File: src/rtl/analog_update_arbiter.sv
// Round-robin arbiter that serialises per-requester update pulses onto one shared
// upd_req/upd_ack analog update channel. Optional ack watchdog: define ARB_TIMEOUT_EN.
module analog_update_arbiter #(
  parameter int N_REQ   = 4,
  parameter int TIMEOUT = 64
) (
  input  logic             clk,
  input  logic             rstb,
  input  logic [N_REQ-1:0] req,
  output logic [N_REQ-1:0] done,
  output logic             upd_req,
  output logic [N_REQ-1:0] upd_sel,
  input  logic             upd_ack,
  output logic             busy,
  output logic             timeout_err,
  output logic [1:0]       o_dbg_state
);

  localparam int PW = (N_REQ > 1) ? $clog2(N_REQ) : 1;
  localparam int IW = PW + 1;

  // Channel handshake: upd_req is a single-cycle pulse per grant, raised in ISSUE;
  // upd_ack is honoured only in ISSUE and WAIT_ACK and ignored in every other state.
  typedef enum logic [1:0] {
    S_IDLE     = 2'd0,
    S_ISSUE    = 2'd1,
    S_WAIT_ACK = 2'd2,
    S_DONE     = 2'd3
  } state_t;

  state_t           r_state;
  logic [N_REQ-1:0] r_pending;
  logic [PW-1:0]    r_ptr;
  logic [PW-1:0]    r_sel;
  logic [N_REQ-1:0] r_done;
  logic [N_REQ-1:0] r_upd_sel;
  logic             r_upd_req;
  logic             r_busy;

  logic             w_found;
  logic [PW-1:0]    w_grant;
  logic [IW-1:0]    w_idx;
  logic [N_REQ-1:0] w_sel_onehot;
  logic [N_REQ-1:0] w_clr;
  logic [N_REQ-1:0] w_pending_next;
  logic [PW-1:0]    w_ptr_next;
  logic             w_expired;

  function automatic logic [N_REQ-1:0] f_onehot(input logic [PW-1:0] i);
    logic [N_REQ-1:0] v;
    v    = '0;
    v[i] = 1'b1;
    return v;
  endfunction

  // First pending bit at or above r_ptr, wrapping modulo N_REQ.
  always_comb begin
    w_found = 1'b0;
    w_grant = '0;
    w_idx   = '0;
    for (int k = 0; k < N_REQ; k++) begin
      w_idx = {1'b0, r_ptr} + IW'(k);
      if (w_idx >= IW'(N_REQ)) begin
        w_idx = w_idx - IW'(N_REQ);
      end
      if (!w_found && r_pending[w_idx[PW-1:0]]) begin
        w_found = 1'b1;
        w_grant = w_idx[PW-1:0];
      end
    end
  end

  assign w_sel_onehot   = f_onehot(r_sel);
  assign w_clr          = (r_state == S_DONE) ? w_sel_onehot : '0;
  // A request arriving on the clearing edge survives, so it is served again.
  assign w_pending_next = (r_pending & ~w_clr) | req;
  assign w_ptr_next     = (r_sel == PW'(N_REQ - 1)) ? '0 : r_sel + 1'b1;

`ifdef ARB_TIMEOUT_EN
  localparam int CW = ($clog2(TIMEOUT) > 8) ? $clog2(TIMEOUT) : 8;

  logic [CW-1:0] r_wait_cnt;
  logic          r_timeout_err;

  assign w_expired = (r_wait_cnt == CW'(TIMEOUT - 1));

  always_ff @(posedge clk or negedge rstb) begin
    if (!rstb) begin
      r_wait_cnt    <= '0;
      r_timeout_err <= 1'b0;
    end else begin
      if (r_state == S_ISSUE) begin
        r_wait_cnt <= '0;
      end else if (r_state == S_WAIT_ACK && !upd_ack && !w_expired) begin
        r_wait_cnt <= r_wait_cnt + 1'b1;
      end
      if (r_state == S_WAIT_ACK && !upd_ack && w_expired) begin
        r_timeout_err <= 1'b1;
      end
    end
  end

  assign timeout_err = r_timeout_err;
`else
  // Without the watchdog WAIT_ACK never expires; TIMEOUT has no effect.
  assign w_expired   = (TIMEOUT < 0);
  assign timeout_err = 1'b0;
`endif

  always_ff @(posedge clk or negedge rstb) begin
    if (!rstb) begin
      r_state   <= S_IDLE;
      r_pending <= '0;
      r_ptr     <= '0;
      r_sel     <= '0;
      r_done    <= '0;
      r_upd_sel <= '0;
      r_upd_req <= 1'b0;
      r_busy    <= 1'b0;
    end else begin
      r_pending <= w_pending_next;
      r_done    <= '0;
      r_upd_req <= 1'b0;
      case (r_state)
        S_IDLE: begin
          if (w_found) begin
            r_state   <= S_ISSUE;
            r_sel     <= w_grant;
            r_upd_sel <= f_onehot(w_grant);
            r_upd_req <= 1'b1;
            r_busy    <= 1'b1;
          end
        end
        S_ISSUE: begin
          if (upd_ack) begin
            r_state <= S_DONE;
            r_done  <= w_sel_onehot;
          end else begin
            r_state <= S_WAIT_ACK;
          end
        end
        S_WAIT_ACK: begin
          if (upd_ack || w_expired) begin
            r_state <= S_DONE;
            r_done  <= w_sel_onehot;
          end
        end
        S_DONE: begin
          r_state   <= S_IDLE;
          r_ptr     <= w_ptr_next;
          r_upd_sel <= '0;
          r_busy    <= 1'b0;
        end
        default: begin
          r_state <= S_IDLE;
        end
      endcase
    end
  end

  assign done        = r_done;
  assign upd_req     = r_upd_req;
  assign upd_sel     = r_upd_sel;
  assign busy        = r_busy;
  assign o_dbg_state = r_state;

endmodule

File: config.mk
export PLATFORM = ihp-sg13g2
export DESIGN_NAME = analog_update_arbiter
export DESIGN_NICKNAME = d
export VERILOG_FILES = /design/src/rtl/analog_update_arbiter.sv
export SDC_FILE = /design/constraint.sdc
export NUM_CORES = 1
export LEC_CHECK = 0
export ABC_AREA = 0
export BUFFER_PORTS_ARGS = -buffer_cell sg13g2_buf_2
export CORE_AREA = 17 17 80 83
export CTS_CLUSTER_SIZE = 8
export DETAILED_ROUTE_END_ITERATION = 8
export DIE_AREA = 0 0 97 100
export GPL_TIMING_DRIVEN = 0
export PLACE_DENSITY = 0.61
export SYNTH_ARGS = -nofsm -noshare
export SYNTH_HDL_FRONTEND = slang
export SYNTH_SLANG_ARGS = --single-unit
File: constraint.sdc
create_clock -name clk -period 1.28 [get_ports clk]
set_clock_uncertainty 0.1 [all_clocks]
set_input_delay 0.128 -clock clk [delete_from_list [all_inputs] [get_ports clk]]
set_output_delay 0.128 -clock clk [all_outputs]
set_load 0.1 [all_outputs]
== Word level (Yosys, flattened, before mapping) ==
Index checks and enable logic that the tools add are counted.
Word-level totals
  flip-flop bits (word level): 20
  input bits: 7
  output and inout bits: 13
  word-level logic and storage cells: 89
Cells by class
  add/sub/neg operators: 8
  order comparisons: 12
  equal/unequal tests: 6
  multiplexer cells: 38
  bitwise operators: 3
  reductions and logical operators: 14
Operators with widths (number)
  2-bit 2-to-1 mux: 11
  2-bit by 3-bit < comparator with 1-bit output, second input constant: 6
  4-bit 2-to-1 mux: 4
  1-bit 2-to-1 mux: 14
  3-bit greater-or-equal comparator, second input constant: 3
  1-bit binary-select mux with 2-bit select: 4
  2-bit case mux with 4 select lines: 1
  4-bit case mux with 2 select lines: 1
  2-bit by 1-bit subtractor with 2-bit output, second input constant: 4
  2-bit by 2-bit adder with 3-bit output, second input constant: 2
  2-bit == test, second input constant: 3
  2-bit AND reduction: 3
  1-bit logical AND: 5
  4-bit AND: 1
  1-bit demux with 2-bit select: 2
  2-bit by 1-bit greater-or-equal comparator with 1-bit output, second input constant: 2
  2-bit != test, second input constant: 2
  4-bit inverter: 1
  4-bit bitwise OR: 1
  2-bit by 1-bit adder with 3-bit output, second input constant: 1
  2-bit by 3-bit greater-or-equal comparator with 1-bit output, second input constant: 1
  1-bit logical NOT: 3
  2-bit by 1-bit adder with 2-bit output, second input constant: 1
  2-bit by 1-bit == test with 1-bit output, second input constant: 1
  other kinds (4): 4

== Logic depth before layout (Yosys ltp) ==
Gate-level depths: netlist of run 1.
  depth after elaboration: 20
  depth in mapped cells: 5
  mapped depth without buffers: 4

== Worst setup path before layout of run 1 ==
OpenSTA, ideal clock, no wires.
  path type: register to register
  from: reg r_state[0] (netlist: o_dbg_state[0])
  to: reg r_pending[1]
  library setup time: 122 ps
  arrival time: 998 ps
  data required time: 1058 ps
  path slack: 60 ps
  cell stages (with the launch flop): 5
  path buffers: 1
  clock period less this slack: 1220 ps
  cell sequence: dfrbpq_1 > buf_2 > nand2_1 > o21ai_1 > nand2b_1
Between the ends
  longest elaborated chain between the ends: 5
RTL lines
  start: declaration: RTL line 31  | state_t r_state;
  start signal: assignment: RTL line 112  | r_state <= S_IDLE;
  start signal: assignment: RTL line 127  | r_state <= S_ISSUE;
  start signal: assignment: RTL line 136  | r_state <= S_DONE;
  2-bit == test: RTL line 74  | assign w_clr = (r_state == S_DONE) ? w_sel_onehot : '0;
  4-bit 2-to-1 mux: RTL line 74
  4-bit inverter: RTL line 76  | assign w_pending_next = (r_pending & ~w_clr) | req;
  4-bit AND: RTL line 76
  4-bit bitwise OR: RTL line 76
  via w_pending_next[1]: RTL line 45  | logic [N_REQ-1:0] w_pending_next;
  end signal: assignment: RTL line 121  | r_pending <= w_pending_next;
  end: declaration: RTL line 32  | logic [N_REQ-1:0] r_pending;
The timed path passes the listed nets, and every way through them passes these cells.
A chain may end at the register's enable or synchronous reset.

== Worst setup path in the final report of run 1 ==
Ends and elaborated chain as after synthesis.

==> reports/qor.txt, run 1 <==
Final HPWL DP: 2100 µm
Worst path depth: 5
post_cts resized: 0
Synth Flop Type: dfrbpq_1
Ys Warns: 1
Worst R2R Path Depth: 5
Clock Sinks: 20
CP max stage cell: dfrbpq_1
worst-path cell chain: buf_2 -> buf_1 -> nand2_1 -> o21ai_1 -> nand2b_1
Antenna Nets Post-Route: 0
Worst Path Max Fanout: 8
io pins: 20
via count: 721
Hold Path End: o_dbg_state[0]$_DFFE_PN0P_
Critical Path RT: 1250 ps
synthesized area: 1650 µm²
Crit. End Element: flop
port buffer count: 18
core area: 3770 µm²
Metal4 WL post-DR: 37 µm
syn_area_per_cell: 18.8 µm²
crit path kind: flop to flop
largest net degree at the start of global routing: 9
hold crit path type: input pin to flop
max cap viols: 0
Hold Fails Final Rpt: 0
GRT Util Overall: 4.46%
Final TNS setup: 0 ps
Crit path largest cell delay: 240 ps
CTS tree: done
min-delay src: upd_ack
GPL Wtd Cong: 0.463
#FFs+latches synth: 20
Synth Net Count: 95
Post-Syn Instances: 88
CTS Buffer Depth: 2
ratio of cells with drive above 1 in the final layout: 24.2%
run status: completed
drt total wl: 2810 µm
placed cell area: 1850 µm²
Initial Util: 43.8%
Max Slew Vio Count: 0
kind of cell adding the most delay to the critical path: buffers and inverters
synth-to-layout area growth: 18.8%
vias in the first global route: 756
number of post-CTS setup repair buffers: 0
crit path time final: 1140 ps
Tapcells: 0
pins over their fanout limit: 0
FF-to-FF Start: o_dbg_state[0]$_DFFE_PN0P_
first-pass GRT wire length: 4510 µm
slew of the pin with the lowest slew margin: 254 ps
crit path launch type: flop
RSZ-0062 raised after global routing: no
worst path arrival time: 1110 ps
ANT cells: 0
Die Ht: 100 µm
Worst slew margin: 89.9%
Final Power: 2.61 mW
number of nets in the layout: 129
fin area: 1960 µm²
drt first-iter violations: 41
leakage power: 122 nW
clock root buffer: buf_2
R2R setup slack: 140 ps
Reg clk slew, reported paths: 60 ps
Setup violations, final: 0
Buf/Inv on CP: 2
sequential fraction of the synthesis area: 59.3%
R2R Path End: r_pending[1]$_DFF_PN0_
number of antenna violations at the first check in global routing: 0
1st-pass router iterations: 4
power per cell area: 1330 nW/µm²
fin util: 52.0%
via/cell ratio: 6.01
Remaining DRCs: 0
hold_buf cts: 4
routed len/inst: 23.4 µm
die area: 9700 µm²
Metal2 WL: 1450 µm
# rows: 16
Inserted Clock Buffers: 5
Die W: 97 µm
grt ovf: 0
worst-skew pair later-pin latency: 190 ps
WHS Path Cells: 2
H-tree depth: 2
Final period util: 88.7%
Synth cell types: 25
Metal3 WL post-DR: 1320 µm
largest vdd supply drop: 0.00442 V
achievable frequency: 881 MHz
[power by group]
part	switching [mW]	total, mW	internal (mW)
sequential	0.117	1.26	1.15
clock	0.128	0.206	0.0779
combinational	0.798	1.14	0.338
total	1.04	2.61	1.56
[cell type report]
cell class	count	area, µm²
fill	226	1810
sequential	20	980
multi-input combinational	59	595
timing repair buffer	27	265
buffer	4	49.0
clock buffer	5	45.4
inverter	4	21.8
tie	1	7.26
[sequential cells by signal, summed over array words and instances, names as in the netlist]
name / flops
done: 4
r_pending: 4
busy: 1
r_sel: 2
upd_req: 1
r_ptr: 2
o_dbg_state: 2
upd_sel: 4
[synth_stat cells (2+ instances only)]
cell type	number	area, µm²
nor3_1	3	27.2
o21ai_1	10	90.7
inv_1	4	21.8
nand4_1	2	21.8
a21o_1	4	50.8
nor2_1	2	14.5
a21oi_1	5	45.4
dfrbpq_1	20	980
buf_2	2	18.1
nand2_1	8	58.1
nor2b_1	7	63.5
nand2b_1	5	45.4
a22oi_1	4	43.4
[worst reg2reg max path: cells and delay by family (launching register included)]
family	cells	stage delay, ps
AND/OR/NAND/NOR	2	270
AO/OA/AOI/OAI	1	130
buffers and inverters	2	280
flip-flops	1	240
[stage by stage]
stage | hold WS [ps] | instances | worst slack [ps]
after floorplan | 125 | 88 | 60.1
after global placement | 181 | 106 | 273
after detailed placement | 193 | 111 | 161
after CTS | 19.9 | 120 | 143
after global routing | 16.9 | 120 | 13.0
final | 39.6 | 120 | 144
[logic make-up after synthesis]
| family | Yosys count | synth area share (%) |
|---|---|---|
| and+or+nand+nor | 33 | 19.2 |
| AOI/OAI and AO/OA | 24 | 14.8 |
| DFF | 20 | 59.3 |
| buffers and inverters | 8 | 4.28 |
| xor gates and xnor gates | 1 | 0.878 |
| muxes | 1 | 1.10 |
| other | 1 | 0.439 |
[how the worst max path moves through the flow]
stage,slack [ps],to,start
floorplan,60,r_pending[1]$_DFF_PN0_,o_dbg_state[0]$_DFFE_PN0P_
global placement,270,upd_sel[3]$_DFFE_PN0P_,r_pending[2]$_DFF_PN0_
detailed placement,160,r_pending[2]$_DFF_PN0_,o_dbg_state[0]$_DFFE_PN0P_
CTS,140,r_pending[2]$_DFF_PN0_,o_dbg_state[0]$_DFFE_PN0P_
global route,10,r_pending[2]$_DFF_PN0_,o_dbg_state[0]$_DFFE_PN0P_
finish,140,r_pending[1]$_DFF_PN0_,o_dbg_state[0]$_DFFE_PN0P_
[layer usage]
layer	track usage [%]	part of all wire, %	vias up
Metal3	7.41	47	10
Metal5	0	0	-
Metal4	0	1.3	0
Metal1	-	-	386
Metal2	10.9	52	325
[layout by cell type, fill, tap and decap left out, types with 2 or more instances in the layout]
cell	count
nand2b_1	5
a21o_1	4
inv_1	4
a21oi_1	5
dfrbpq_1	20
nor2_1	2
a22oi_1	4
buf_1	6
buf_2	25
nand4_1	2
nor3_1	3
nor2b_1	7
nand2_1	8
dlygate4sd3_1	4
o21ai_1	10
Note: power is estimated with default switching activity, not from simulation.
==> run 2: changes to the inputs <==
--- a/config.mk
+++ b/config.mk
@@ -6,7 +6,7 @@
 export NUM_CORES = 1
 export LEC_CHECK = 0
 export ABC_AREA = 0
-export BUFFER_PORTS_ARGS = -buffer_cell sg13g2_buf_2
+export BUFFER_PORTS_ARGS = -buffer_cell sg13g2_buf_1
 export CORE_AREA = 17 17 80 83
 export CTS_CLUSTER_SIZE = 8
 export DETAILED_ROUTE_END_ITERATION = 8
==> run 2 against run 1 <==
  * Sequential share of layout area is 0.75 points higher
  * Power down 1.6%
  * Sequential power about the same
  * Combinational power is 4% lower
  * Die area is the same
  * Global-route usage up 0.10 points
  * Worst hold slack gained 3.6 ps
  * Largest power group unchanged
==> reports/qor.txt, run 2 (synthesis gave the netlist of run 1 again) <==
Initial Util: 43.8% (unchanged)
CTS tree: done
RSZ-0062 raised after global routing: no
kind of cell adding the most delay to the critical path: buffers and inverters
Final period util: 84.2% (-4.6 points)
critical path launch point: o_dbg_state[1]$_DFFE_PN0P_
port buffer count: 18 (unchanged)
leakage power: 123 nW (+0.86%)
Setup violations, final: 0 (unchanged)
CP max stage cell: dfrbpq_1
clock network fraction of total power: 7.8% (about the same)
io pins: 20 (unchanged)
H-tree depth: 2 (unchanged)
Pint: 1.53 mW (-2.0%)
Buf/Inv on CP: 2 (unchanged)
achievable frequency: 928 MHz (+5.4%)
number of post-CTS setup repair buffers: 0 (unchanged)
die area: 9700 µm² (unchanged)
routed len/inst: 22.7 µm (-2.7%)
GRT Util Overall: 4.56% (+0.10 points)
Hold Fails Final Rpt: 0 (unchanged)
fin area: 1930 µm² (-1.5%)
Crit. End Element: flop
area taken by multi-input logic gates: 599 µm² (+0.61%)
Tapcells: 0 (unchanged)
R2R setup slack: 200 ps (+60 ps)
number of antenna violations at the first check in global routing: 0 (unchanged)
Metal3 WL post-DR: 1190 µm (-9.7%)
commonest non-fill, non-tap cells in the layout: buf_1 (24), dfrbpq_1 (20), o21ai_1 (10)
run status: completed
crit path launch type: flop
via/cell ratio: 5.75 (-4.3%)
CP dominant cell by count: o21ai_1
# rows: 16 (unchanged)
hold crit path type: input pin to flop
worst-skew pair later-pin latency: 190 ps (about the same)
largest vdd supply drop: 0.00931 V (+110%)
Flop pwr share: 49.2% (+0.7 points)
CTS Buffer Depth: 2 (unchanged)
FF-to-FF Start: o_dbg_state[1]$_DFFE_PN0P_
Final TNS setup: 0 ps (unchanged)
Antenna Nets Post-Route: 0 (unchanged)
ratio of cells with drive above 1 in the final layout: 10.0% (-14 points)
Worst R2R Path Depth: 5 (unchanged)
Die W: 97 µm (unchanged)
Reg clk slew, reported paths: 60 ps (about the same)
drt total wl: 2730 µm (-2.7%)
crit path time final: 1080 ps (-58.3 ps)
Worst Path Max Fanout: 8 (unchanged)
Remaining DRCs: 0 (unchanged)
slew of the pin with the lowest slew margin: 423 ps (+169 ps)
Reg area: 980 µm² (unchanged)
Final Power: 2.56 mW (-1.6%)
worst-path cell chain: buf_8 -> buf_1 -> nor3_2 -> o21ai_1 -> o21ai_1
max cap viols: 0 (unchanged)
Metal4 WL post-DR: 27 µm (-27%)
crit path kind: flop to flop
Metal2 WL: 1510 µm (+4.2%)
grt ovf: 0 (unchanged)
worst path arrival time: 1030 ps (-80 ps)
via count: 690 (-4.3%)
Clock Sinks: 20 (unchanged)
most common cell after layout, fill and taps aside: buf_1
Crit path largest cell delay: 200 ps (-40 ps)
Worst slew margin: 83.1% (-6.8 points)
vias in the first global route: 742 (-1.9%)
clock root buffer: buf_2
1st-pass router iterations: 4 (unchanged)
Comb pwr share: 43.0% (-0.6 points)
R2R Path End: upd_sel[1]$_DFFE_PN0P_
switching power: 1.03 mW (-1.1%)
Setup crit end: upd_sel[1]$_DFFE_PN0P_
number of nets in the layout: 129 (unchanged)
Final HPWL DP: 2070 µm (-1.4%)
synth-to-layout area growth: 17.0%
core area: 3770 µm² (unchanged)
Worst path depth: 5 (unchanged)
GPL Wtd Cong: 0.459 (-0.84%)
Critical Path RT: 1230 ps (-20 ps)
largest net degree at the start of global routing: 9 (unchanged)
power per cell area: 1330 nW/µm² (-0.14%)
pins over their fanout limit: 0 (unchanged)
first-pass GRT wire length: 4560 µm (+1.3%)
Inserted Clock Buffers: 5 (unchanged)
ANT cells: 0 (unchanged)
drt first-iter violations: 41 (unchanged)
Max Slew Vio Count: 0 (unchanged)
Net Sw Frac: 40.3% (+0.21 points)
Die Ht: 100 µm (unchanged)
number of fill cells: 223 (-1.3%)
placed cell area: 1820 µm² (-1.8%)
run 2: cell count changes in the layout (fill, tap and decap cells not counted):
cell,change
nand2_1,-1
buf_1,+18
buf_2,-18
nand2_2,+1
run 2: layout make-up:
cell class / count / share of cell area, %
flip-flops and latches: 20 / 50.7
clock buffers: 5 / 2.35
inverters: 4 / 1.13
tie cells: 1 / 0.375
plain buffers: 4 / 2.53
repair buffers: 27 / 12.0
multi-input cells: 59 / 31.0
run 2: how the worst min path moves through the flow:
| stage | start | to | slack, ps | depth (start not counted) |
|---|---|---|---|---|
| detailed placement | req[0] | r_pending[0]$_DFF_PN0_ | 190 | 2 |
| global route | upd_ack | o_dbg_state[0]$_DFFE_PN0P_ | 40 | 2 |
| CTS | upd_ack | o_dbg_state[0]$_DFFE_PN0P_ | 40 | 2 |
| floorplan | req[1] | r_pending[1]$_DFF_PN0_ | 120 | 1 |
| global placement | r_sel[1]$_DFFE_PN0P_ | done[0]$_DFF_PN0_ | 180 | 1 |
| finish | upd_ack | o_dbg_state[0]$_DFFE_PN0P_ | 40 | 2 |
run 2: timing repair:
action | CTS | global route
hold endpoints to repair | 4 | 0
resized for setup | 0 | 1
setup endpoints to repair | 0 | 1
hold buffers | 4 | 0
run 2: per-stage QoR:
step                setup slack [ps]  utilization (%)  cells  hold WS (ps)
finish                           203             51.2    120          43.2
global route                    55.6             51.2    120          41.8
CTS                              124             51.2    120          35.6
detailed placement               148             48.2    111           189
global placement                 268             47.3    106           181
floorplan                       60.1                -     88           125
run 2: routing by layer:
metal	up-vias	global-route usage, %	part of all wire (%)
Metal5	-	0	0
Metal4	0	0	0.99
Metal3	10	6.91	44
Metal2	296	12.1	55
Metal1	384	-	-
run 2: worst register-to-register path: stages, from the launching register on:
cell	delay, ps
dfrbpq_1	200
buf_8	80
buf_1	140
nor3_2	200
o21ai_1	110
o21ai_1	110
run 2: power groups by stage:
stage                     sequential (mW)  combinational [mW]  clock (mW)
after floorplan                      1.72               0.444           0
after global placement               1.27                1.07           0
after detailed placement             1.28                1.09           0
after CTS                            1.26                1.11       0.208
after global routing                 1.28                1.20       0.231
final                                1.26                1.10       0.200
==> run 3: changes to the inputs <==
--- a/config.mk
+++ b/config.mk
@@ -12,7 +12,7 @@
 export DETAILED_ROUTE_END_ITERATION = 8
 export DIE_AREA = 0 0 97 100
 export GPL_TIMING_DRIVEN = 0
-export PLACE_DENSITY = 0.61
+export PLACE_DENSITY = 0.64
 export SYNTH_ARGS = -nofsm -noshare
 export SYNTH_HDL_FRONTEND = slang
 export SYNTH_SLANG_ARGS = --single-unit
==> constraint.sdc (replaced) <==
create_clock -name clk -period 0.9 [get_ports clk]
set_clock_uncertainty 0.1 [all_clocks]
set_input_delay 0.09 -clock clk [delete_from_list [all_inputs] [get_ports clk]]
set_output_delay 0.09 -clock clk [all_outputs]
set_load 0.1 [all_outputs]
==> run 3 against run 2 <==
  * Worst hold slack worse by 28 ps
  * Highest routed layer unchanged
  * Fmax increased by 10%
  * First-iteration DRC count is 41% higher
  * Setup slack worse by 280 ps
  * Register-to-register slack got worse by 280 ps
  * The flow now finishes with violations (negative setup slack)
  * Largest cell class unchanged
  * Sequential cell count unchanged
  * Design area increased by 18%
  * Core utilization increased by 9.0 points
  * Non-clock buffer count rose by 12
==> reports/qor.txt, run 3 (synthesis gave the netlist of run 1 again) <==
Crit. End Element: flop
worst-skew pair later-pin latency: 200 ps (about the same)
largest vdd supply drop: 0.00872 V (-6.4%)
Reg clk slew, reported paths: 60 ps (about the same)
leakage power: 112 nW (-9.1%)
crit path launch type: flop
power per cell area: 1880 nW/µm² (+42%)
first-pass GRT wire length: 4870 µm (+6.6%)
die area: 9700 µm² (unchanged)
number of fill cells: 193 (-13%)
Metal4 WL post-DR: 99 µm (+270%)
top routing layer in use: Metal4
Reg area: 998 µm² (+1.9%)
core area: 3770 µm² (unchanged)
Clock Sinks: 20 (unchanged)
H-tree depth: 2 (unchanged)
drt first-iter violations: 58 (+41%)
Remaining DRCs: 0 (unchanged)
crit path kind: flop to flop
largest net degree at the start of global routing: 9 (unchanged)
Worst slew margin: 90.4% (+7.3 points)
ANT cells: 0 (unchanged)
# rows: 16 (unchanged)
Final WS setup: -78.0 ps (-281 ps)
slew of the pin with the lowest slew margin: 240 ps (-183 ps)
Antenna Nets Post-Route: 0 (unchanged)
port buffer count: 18 (unchanged)
io pins: 20 (unchanged)
1st-pass router iterations: 4 (unchanged)
GRT Util Overall: 4.89% (+0.33 points)
run status: finished, violations left
CTS tree: done
worst slack, placed: -207 ps (-356 ps)
Final HPWL DP: 2070 µm (about the same)
synth-to-layout area growth: 37.7%
Die W: 97 µm (unchanged)
worst path arrival time: 950 ps (-80 ps)
clock root buffer: buf_2
Hold Fails Final Rpt: 0 (unchanged)
Metal2 WL: 1600 µm (+5.8%)
placed cell area: 1860 µm² (+2.2%)
grt ovf: 0 (unchanged)
Worst Path Max Fanout: 3 (-5)
Tapcells: 0 (unchanged)
failing checks: negative setup slack
max cap viols: 0 (unchanged)
Final period util: 109% (+24 points)
via count: 771 (+12%)
Die Ht: 100 µm (unchanged)
number of nets in the layout: 141 (+9.3%)
Max Slew Vio Count: 0 (unchanged)
achievable frequency: 1020 MHz (+10%)
commonest non-fill, non-tap cells in the layout: buf_2 (23), buf_1 (18), o21ai_1 (10), dfrbpq_1 (10), dfrbpq_2 (10)
fin area: 2280 µm² (+18%)
drt total wl: 3010 µm (+10%)
ratio of cells with drive above 1 in the final layout: 41.8% (+32 points)
hold crit path type: input pin to flop
RSZ-0062 raised after global routing: yes
CTS Buffer Depth: 2 (unchanged)
number of antenna violations at the first check in global routing: 0 (unchanged)
Critical Path RT: 870 ps (-360 ps)
Metal3 WL post-DR: 1310 µm (+10%)
Inserted Clock Buffers: 5 (unchanged)
vias in the first global route: 769 (+3.6%)
Setup violations, final: 10 (+10)
most common cell after layout, fill and taps aside: buf_2
R2R setup slack: -80 ps (-280 ps)
routed len/inst: 22.4 µm (-1.3%)
GPL Wtd Cong: 0.475 (+3.3%)
area taken by multi-input logic gates: 659 µm² (+10%)
Final Power: 4.27 mW (+66%)
crit path time final: 978 ps (-99.3 ps)
via/cell ratio: 5.75 (about the same)
Initial Util: 43.8% (unchanged)
pins over their fanout limit: 0 (unchanged)
==> run 3: area by class of cell <==
class                           count  area share [%]
Sequential cell                    20            43.9
Multi-Input combinational cell     59            28.9
Timing Repair Buffer               40            20.8
Clock buffer                        7            2.63
Buffer                              3            2.39
Inverter                            4            1.04
Tie cell                            1           0.319
==> run 3: repair_timing <==
action	in CTS	in global routing
pin swaps	11	9
hold buffers	4	0
endpoints found under the setup margin	30	15
setup buffers	8	5
hold endpoints to repair	4	0
resized for setup	28	16
==> run 3: through the flow <==
step                      util (%)  std cells  setup TNS [ps]  hold WS [ps]
after global placement        48.3        106            -624           146
after detailed placement      49.3        111           -1800           151
after CTS                     56.1        129            -407          4.81
final                         60.3        134            -334          15.1
after global routing          60.3        134           -1120          3.82
after floorplan                  -         88           -1000          86.8
==> run 3: routing by layer <==
layer,vias to the layer above,GRT usage (%)
Metal1,410,-
Metal2,339,12.9
Metal3,22,7.44
Metal4,0,0
Metal5,-,0
==> run 3: power by group <==
part | internal (mW) | switching [mW] | total (mW)
registers | 1.66 | 0.169 | 1.83
logic | 0.842 | 1.28 | 2.12
clock network | 0.135 | 0.186 | 0.322
total | 2.64 | 1.63 | 4.27
==> run 3: path summary, 6_finish.rpt <==
check,startpoint,endpoint,cells after the start
worst min-delay path,upd_ack,o_dbg_state[0]$_DFFE_PN0P_,2
max in group asynchronous,rstb,done[1]$_DFF_PN0_,2
min in group asynchronous,rstb,r_pending[0]$_DFF_PN0_,2
worst max register to register,r_pending[2]$_DFF_PN0_,upd_sel[3]$_DFFE_PN0P_,4
worst max-delay path,r_pending[2]$_DFF_PN0_,upd_sel[3]$_DFFE_PN0P_,4
worst min register to register,r_sel[0]$_DFFE_PN0P_,done[0]$_DFF_PN0_,1
==> run 3: critical path, cell delays in order (launching register included) <==
cell      delay, ps
dfrbpq_2        210
nor2b_2         110
a221oi_1         90
or4_1           250
o21ai_1         100
